<file path="config.mk">
export PLATFORM = asap7
export DESIGN_NAME = port_stat_collector_flat
export DESIGN_NICKNAME = d
export VERILOG_FILES = /design/src/rtl/port_stat_if.sv /design/src/rtl/port_stat_collector.sv /design/src/flat_wrapper.sv
export SDC_FILE = /design/constraint.sdc
export NUM_CORES = 2
export LEC_CHECK = 0
export BUFFER_PORTS_ARGS = -buffer_cell BUFx4_ASAP7_75t_R
export CORE_UTILIZATION = 55
export CORNER = WC
export CTS_BUF_LIST = BUFx8_ASAP7_75t_R
export CTS_CLUSTER_DIAMETER = 50
export DETAILED_ROUTE_END_ITERATION = 8
export PLACE_DENSITY = 0.74
export SYNTH_ARGS = -nofsm -noshare
export SYNTH_HDL_FRONTEND = slang
export SYNTH_SLANG_ARGS = --single-unit
</file>
<file path="constraint.sdc">
# times in ps, capacitances in fF
create_clock -name clk -period 2290 [get_ports clk]
set_clock_uncertainty 5 [all_clocks]
set_input_delay 229 -clock clk [delete_from_list [all_inputs] [get_ports clk]]
set_output_delay 229 -clock clk [all_outputs]
set_load 5 [all_outputs]
</file>
<file path="src/rtl/port_stat_if.sv">
// Statistics write channel from the MAC ports: per-port address/increment,
// held by the requester until the collector pulses the matching ack bit.
interface port_stat_if #(
    parameter int NUM_PORTS = 4
);
    logic [7*NUM_PORTS-1:0]  port_addr;
    logic [16*NUM_PORTS-1:0] port_din;
    logic [NUM_PORTS-1:0]    port_req;
    logic [NUM_PORTS-1:0]    port_ack;

    modport master (output port_addr, output port_din, output port_req, input port_ack);
    modport slave  (input port_addr, input port_din, input port_req, output port_ack);
endinterface

</file>
<file path="src/rtl/port_stat_collector.sv">
// Round-robin collector of per-port statistic deltas into a bank of
// saturating counters, with a single-cycle host read port and clear-on-read.
module port_stat_collector #(
    parameter int         NUM_PORTS     = 4,
    parameter logic [6:0] ADDR_BASE     = 7'h10,
    parameter int         NUM_REGS      = 16,
    parameter int         CNT_W         = 32,
    parameter bit         CLEAR_ON_READ = 1'b1
) (
    input  logic             clk,
    input  logic             rstn,
    port_stat_if.slave       ps,
    input  logic             rd_req,
    input  logic [6:0]       rd_addr,
    output logic [CNT_W-1:0] rd_data,
    output logic             rd_valid,
    input  logic             clr_all,
    output logic [15:0]      addr_err_cnt
);

    localparam int         PTR_W   = (NUM_PORTS > 1) ? $clog2(NUM_PORTS) : 1;
    localparam int         IDX_W   = (NUM_REGS > 1) ? $clog2(NUM_REGS) : 1;
    localparam logic [7:0] ADDR_LO = {1'b0, ADDR_BASE};
    localparam logic [7:0] ADDR_HI = ADDR_LO + 8'(NUM_REGS);

    typedef enum logic [0:0] {
        ST_IDLE   = 1'b0,
        ST_UPDATE = 1'b1
    } state_t;

    function automatic logic addr_in_range(input logic [6:0] a);
        return ({1'b0, a} >= ADDR_LO) && ({1'b0, a} < ADDR_HI);
    endfunction

    function automatic logic [IDX_W-1:0] reg_idx(input logic [6:0] a);
        logic [7:0] off;
        off = {1'b0, a} - ADDR_LO;
        return off[IDX_W-1:0];
    endfunction

    // Widen by one bit so a carry out means the counter must pin at all-ones.
    function automatic logic [CNT_W-1:0] sat_add(input logic [CNT_W-1:0] base, input logic [15:0] inc);
        logic [CNT_W:0] sum;
        sum = {1'b0, base} + (CNT_W+1)'(inc);
        if (sum[CNT_W]) begin
            return {CNT_W{1'b1}};
        end else begin
            return sum[CNT_W-1:0];
        end
    endfunction

    state_t               state_r, state_nxt_s;
    logic [PTR_W-1:0]     rr_ptr_r, rr_ptr_nxt_s;
    logic [PTR_W-1:0]     grant_r, grant_nxt_s;
    logic [PTR_W:0]       cand_s;
    logic                 found_s;
    logic [6:0]           addr_r, addr_nxt_s;
    logic [15:0]          din_r, din_nxt_s;
    logic [NUM_PORTS-1:0] ack_r, ack_nxt_s, req_elig_s;
    logic                 upd_s;

    logic [CNT_W-1:0]     cnt_r     [NUM_REGS];
    logic [CNT_W-1:0]     cnt_nxt_s [NUM_REGS];
    logic                 rd_hit_s, upd_hit_s;
    logic [IDX_W-1:0]     rd_idx_s, upd_idx_s;
    logic [CNT_W-1:0]     rd_data_r;
    logic                 rd_valid_r;
    logic [15:0]          err_cnt_r;

    assign rd_hit_s  = rd_req & addr_in_range(rd_addr);
    assign rd_idx_s  = reg_idx(rd_addr);
    assign upd_hit_s = upd_s & addr_in_range(addr_r);
    assign upd_idx_s = reg_idx(addr_r);

    // Arbitration and FSM next state; a port acked last cycle is masked out
    // because its request is still visible for one more cycle.
    always_comb begin
        state_nxt_s  = state_r;
        rr_ptr_nxt_s = rr_ptr_r;
        grant_nxt_s  = grant_r;
        addr_nxt_s   = addr_r;
        din_nxt_s    = din_r;
        ack_nxt_s    = '0;
        upd_s        = 1'b0;
        found_s      = 1'b0;
        cand_s       = '0;
        req_elig_s   = ps.port_req & ~ack_r;
        case (state_r)
            ST_IDLE: begin
                for (int k = 0; k < NUM_PORTS; k++) begin
                    cand_s = {1'b0, rr_ptr_r} + (PTR_W+1)'(k);
                    if (cand_s >= (PTR_W+1)'(NUM_PORTS)) begin
                        cand_s = cand_s - (PTR_W+1)'(NUM_PORTS);
                    end else begin
                        cand_s = cand_s;
                    end
                    if (!found_s && req_elig_s[cand_s[PTR_W-1:0]]) begin
                        found_s     = 1'b1;
                        grant_nxt_s = cand_s[PTR_W-1:0];
                    end else begin
                        found_s = found_s;
                    end
                end
                for (int i = 0; i < NUM_PORTS; i++) begin
                    if (found_s && (grant_nxt_s == PTR_W'(i))) begin
                        addr_nxt_s = ps.port_addr[7*i +: 7];
                        din_nxt_s  = ps.port_din[16*i +: 16];
                    end else begin
                        addr_nxt_s = addr_nxt_s;
                    end
                end
                if (found_s) begin
                    state_nxt_s = ST_UPDATE;
                end else begin
                    state_nxt_s = ST_IDLE;
                end
            end
            ST_UPDATE: begin
                upd_s              = 1'b1;
                ack_nxt_s[grant_r] = 1'b1;
                if (int'(grant_r) == NUM_PORTS - 1) begin
                    rr_ptr_nxt_s = '0;
                end else begin
                    rr_ptr_nxt_s = grant_r + 1'b1;
                end
                state_nxt_s = ST_IDLE;
            end
            default: begin
                state_nxt_s = ST_IDLE;
            end
        endcase
    end

    // FSM, arbitration state and registered acknowledge.
    always_ff @(posedge clk or negedge rstn) begin
        if (!rstn) begin
            state_r  <= ST_IDLE;
            rr_ptr_r <= '0;
            grant_r  <= '0;
            addr_r   <= 7'd0;
            din_r    <= 16'd0;
            ack_r    <= '0;
        end else begin
            state_r  <= state_nxt_s;
            rr_ptr_r <= rr_ptr_nxt_s;
            grant_r  <= grant_nxt_s;
            addr_r   <= addr_nxt_s;
            din_r    <= din_nxt_s;
            ack_r    <= ack_nxt_s;
        end
    end

    // Counter next values: clears zero the base first, so a coincident
    // update still lands its delta on top of the cleared value.
    always_comb begin
        for (int r = 0; r < NUM_REGS; r++) begin
            if (clr_all || (CLEAR_ON_READ && rd_hit_s && (rd_idx_s == IDX_W'(r)))) begin
                cnt_nxt_s[r] = '0;
            end else begin
                cnt_nxt_s[r] = cnt_r[r];
            end
            if (upd_hit_s && (upd_idx_s == IDX_W'(r))) begin
                cnt_nxt_s[r] = sat_add(cnt_nxt_s[r], din_r);
            end else begin
                cnt_nxt_s[r] = cnt_nxt_s[r];
            end
        end
    end

    // Counter bank.
    always_ff @(posedge clk or negedge rstn) begin
        if (!rstn) begin
            for (int r = 0; r < NUM_REGS; r++) begin
                cnt_r[r] <= '0;
            end
        end else begin
            for (int r = 0; r < NUM_REGS; r++) begin
                cnt_r[r] <= cnt_nxt_s[r];
            end
        end
    end

    // Host read captures the pre-update value; rd_data holds between reads.
    always_ff @(posedge clk or negedge rstn) begin
        if (!rstn) begin
            rd_data_r  <= '0;
            rd_valid_r <= 1'b0;
        end else begin
            rd_valid_r <= rd_req;
            if (rd_req) begin
                rd_data_r <= rd_hit_s ? cnt_r[rd_idx_s] : '0;
            end else begin
                rd_data_r <= rd_data_r;
            end
        end
    end

    // Out-of-range write counter, saturating and untouched by clr_all.
    always_ff @(posedge clk or negedge rstn) begin
        if (!rstn) begin
            err_cnt_r <= 16'd0;
        end else if (upd_s && !addr_in_range(addr_r) && (err_cnt_r != 16'hFFFF)) begin
            err_cnt_r <= err_cnt_r + 16'd1;
        end else begin
            err_cnt_r <= err_cnt_r;
        end
    end

    assign ps.port_ack   = ack_r;
    assign rd_data       = rd_data_r;
    assign rd_valid      = rd_valid_r;
    assign addr_err_cnt  = err_cnt_r;

endmodule
</file>
<file path="src/flat_wrapper.sv">
// flat-port wrapper written by rule: the top's interface ports become plain ports
module port_stat_collector_flat 
#(
    parameter int         NUM_PORTS     = 4,
    parameter logic [6:0] ADDR_BASE     = 7'h10,
    parameter int         NUM_REGS      = 16,
    parameter int         CNT_W         = 32,
    parameter bit         CLEAR_ON_READ = 1'b1
)
  (clk, rstn, rd_req, rd_addr, rd_data, rd_valid, clr_all, addr_err_cnt, ps_port_addr, ps_port_din, ps_port_req, ps_port_ack);
  port_stat_if #(.NUM_PORTS(NUM_PORTS)) ps_i ();
  input  logic clk;
  input  logic rstn;
  input  logic rd_req;
  input  logic [6:0] rd_addr;
  output logic [CNT_W-1:0] rd_data;
  output logic rd_valid;
  input  logic clr_all;
  output logic [15:0] addr_err_cnt;
  input wire logic [$bits(ps_i.port_addr)-1:0] ps_port_addr;
  input wire logic [$bits(ps_i.port_din)-1:0] ps_port_din;
  input wire logic [$bits(ps_i.port_req)-1:0] ps_port_req;
  output wire logic [$bits(ps_i.port_ack)-1:0] ps_port_ack;
  assign ps_i.port_addr = ps_port_addr;
  assign ps_i.port_din = ps_port_din;
  assign ps_i.port_req = ps_port_req;
  assign ps_port_ack = ps_i.port_ack;
  port_stat_collector #(.NUM_PORTS(NUM_PORTS), .ADDR_BASE(ADDR_BASE), .NUM_REGS(NUM_REGS), .CNT_W(CNT_W), .CLEAR_ON_READ(CLEAR_ON_READ)) u_core (.clk(clk), .rstn(rstn), .ps(ps_i), .rd_req(rd_req), .rd_addr(rd_addr), .rd_data(rd_data), .rd_valid(rd_valid), .clr_all(clr_all), .addr_err_cnt(addr_err_cnt));
endmodule
</file>
==> flow_summary.json <==
{
  "status": "finished clean",
  "dieArea_mm2": 0.00180,
  "end_kind": "flip-flop",
  "syn_area_um2": 899,
  "drive_gt1_share_pct": 37.5,
  "post-route-min-period_ps": 1348,
  "worstHoldPathType": "in -> async",
  "grtUsagem3_pct": 32.3,
  "portBuffers": 159,
  "cap_violations": 0,
  "synth_common_cells": "BUFx2, OR3x1, DFFASRHQNx1",
  "m2_length_um": 8300,
  "final_nets": 7720,
  "route.m4.wl_um": 5500,
  "arrival_ps": 1476,
  "ios": 160,
  "dp_hpwl_um": 19700,
  "worst_slack_ps": 942,
  "slowest_stage": "AND4x1",
  "power_mw": 1.05,
  "cp-startpoint": "rd_addr[2]",
  "firstDrtPassIters": 5,
  "num_vias": 75900,
  "die_x_um": 42.4,
  "overflow": 0,
  "cts_resized": 0,
  "r2r_start": "u_core.din_r[1]$_DFFE_PN0P_",
  "grt_max_degree": 75,
  "p_leak_nw": 11300,
  "yosys_register_bits": 593,
  "synth_cells": 7244,
  "rsz0062_at_grt": "false",
  "cts_buffers": 83,
  "cp_max_fo": 36,
  "wl_per_cell_um": 3.39,
  "yosys-top-cells-area": "DFFASRHQNx1, XNOR2x2, OR3x1",
  "dp.cells": 7885,
  "die_h_um": 42.4,
  "max-vdd-ir-drop_v": 0.00111,
  "antenna_cells": 0,
  "p_per_area_mw_per_mm2": 1120,
  "finalNonFillerCells": 8033,
  "start_kind": "input port",
  "ctsHoldBuffers": 0,
  "r2r_slack_ps": 1247,
  "clock_latency_ps": 151,
  "seq_area_frac_synth_pct": 25.0,
  "grt_pass1_wl_um": 38800,
  "synth.top_cell.area_share_pct": 25.0,
  "core_region_area_mm2": 0.00162,
  "route.m3.wl_um": 12200,
  "setup_viol": 0,
  "dp_slack_ps": 838,
  "dpl-instance-area_um2": 919,
  "worst_pin_slew_ps": 292,
  "postCtsSetupBuffers": 0,
  "crit_family": "simple AND/OR/NAND/NOR gates",
  "gp_congestion": 0.679,
  "fin_hold_ws_ps": 77.6,
  "grt.busiest_layer": "M2",
  "use_m4_pct": 8.83,
  "grtUsageTotal_pct": 17.4,
  "grt_pass1_vias": 63500,
  "slowest_delay_ps": 181,
  "hold_viol": 0,
  "crit_buf_inv": 3,
  "dr.first_iter.drc_count": 2462,
  "tns_ps": 0,
  "syn_avg_cell_area_um2": 0.124,
  "cp.depth": 17,
  "use_m2_pct": 39.8,
  "ys_warn_count": 1,
  "start_util_pct": 55.3,
  "wl_um": 27200,
  "max-clock-path-buffers": 3,
  "fill_cells": 8553,
  "rows": 149,
  "crit_type": "in -> reg",
  "slew_viol_final": 0,
  "syn2layout_area_growth_pct": 4.54,
  "final_util_pct": 57.8,
  "reg2reg_to": "u_core.cnt_r[262]$_DFF_PN0_",
  "cts-root-buf": "BUFx8",
  "cts_sinks": 593,
  "htree_num_levels": 3,
  "cts_tree": "done",
  "relSlewSlack_pct": 8.86,
  "clk_pin_slew_ps": 21,
  "yosysMostFrequentCell": "BUFx2",
  "synth_cell_types": 45,
  "crit_chain": "BUFx4 -> INVx2 -> AND4x1 -> BUFx2 -> AO21x2 -> NOR2x1 -> FAx1 -> OR2x2 -> AO211x2 -> AO32x1 -> OA31x2 -> AO21x1 -> OA31x2 -> OR2x2 -> NAND2x1 -> OR3x1 -> OA211x2",
  "crit_end": "u_core.cnt_r[162]$_DFF_PN0_",
  "synthArstFlopShare_pct": 100,
  "cp_data_required_time_ps": 2418,
  "timing.final.crit_share_pct": 58.9,
  "max_freq_ghz": 0.742,
  "yosysTopAreaCell": "DFFASRHQNx1",
  "design_area_um2": 940,
  "vias_per_cell": 9.45,
  "reg2regPathDepth": 11,
  "synthFlopType": "DFFASRHQNx1",
  "ant_nets": 0,
  "drc": 0
}
[kinds of logic (layout without fill, tap and decap cells)]
| kind of cell | after synthesis | in the layout | share of synthesized area, % |
|---|---|---|---|
| xor+xnor | 570 | 570 | 10.2 |
| buf+inv | 1166 | 990 | 7.73 |
| fa+ha+maj | 224 | 224 | 3.40 |
| compound gates | 1939 | 1939 | 25.8 |
| simple gates | 2751 | 2751 | 27.9 |
| other cells | 1 | 593 | 0.00487 |
| flops | 593 | 593 | 25.0 |
[report_power, final]
group / internal (mW) / total (mW) / switching, mW
combinational: 0.265 / 0.643 / 0.368
clock: 0.124 / 0.224 / 0.100
sequential: 0.159 / 0.181 / 0.0209
total: 0.548 / 1.05 / 0.489
[layout by cell type (no fill, tap or decap), drive strengths merged, types with 64 or more instances in the layout]
cell type / n
AO21: 411
XNOR2: 506
OR3: 596
TIEHI: 593
OAI21: 114
XOR2: 64
BUF: 399
OR4: 285
OR5: 76
INV: 591
AOI21: 137
AOI22: 75
NOR2: 288
AND3: 153
OAI22: 74
AO32: 94
AND2: 284
MAJ: 208
NAND2: 531
OA211: 408
OR2: 433
OA21: 310
OA22: 97
DFFASRHQN: 593
[worst min path at each step]
stage	from	to	slack (ps)	cells after the start
2_1_floorplan	u_core.rd_data[0]$_DFFE_PN0P_	u_core.rd_data[0]$_DFFE_PN0P_	75	1
6_report	rstn	u_core.cnt_r[407]$_DFF_PN0_	78	1
5_1_grt	rstn	u_core.cnt_r[401]$_DFF_PN0_	71	1
3_5_place_dp	u_core.rd_data[31]$_DFFE_PN0P_	u_core.rd_data[31]$_DFFE_PN0P_	82	1
3_3_place_gp	u_core.addr_err_cnt[15]$_DFFE_PN0P_	u_core.addr_err_cnt[15]$_DFFE_PN0P_	81	1
4_1_cts	rstn	u_core.cnt_r[407]$_DFF_PN0_	72	1
[final cells by class]
class | count | area [um2] | area share (%)
tap | 373 | 10.9 | 1.16
inverter | 547 | 24.3 | 2.58
multi-input combinational | 5484 | 605 | 64.3
tie | 593 | 25.9 | 2.76
timing repair buffer | 295 | 28.3 | 3.02
clock inverter | 44 | 2.58 | 0.275
clock buffer | 104 | 18.2 | 1.94
sequential | 593 | 225 | 23.9
[state kept, by name (all words and copies together), names as in the netlist]
signal / count
u_core.addr_err_cnt: 16
u_core.addr_r: 7
u_core.cnt_r: 512
u_core.din_r: 16
u_core.grant_r: 2
u_core.ps.port_ack: 4
u_core.rd_data: 32
u_core.rd_valid: 1
u_core.rr_ptr_r: 2
u_core.state_r: 1
[layer usage]
layer,vias up,share of wire (%)
M6,16,0.25
M2,41400,30
M7,-,0.33
M4,724,20
M5,57,3.8
M1,25800,-
M3,7943,45
[worst reg2reg max path, stage by stage, from the launching register on]
cell	delay (ps)
DFFASRHQNx1	145
INVx3	140
FAx1	85
OR4x1	69
AO21x1	43
OA211x2	55
OR4x1	59
AND2x2	40
OR4x1	130
NAND2x1	141
OA211x2	75
AO21x1	26
(Power assumes the default switching activity.)
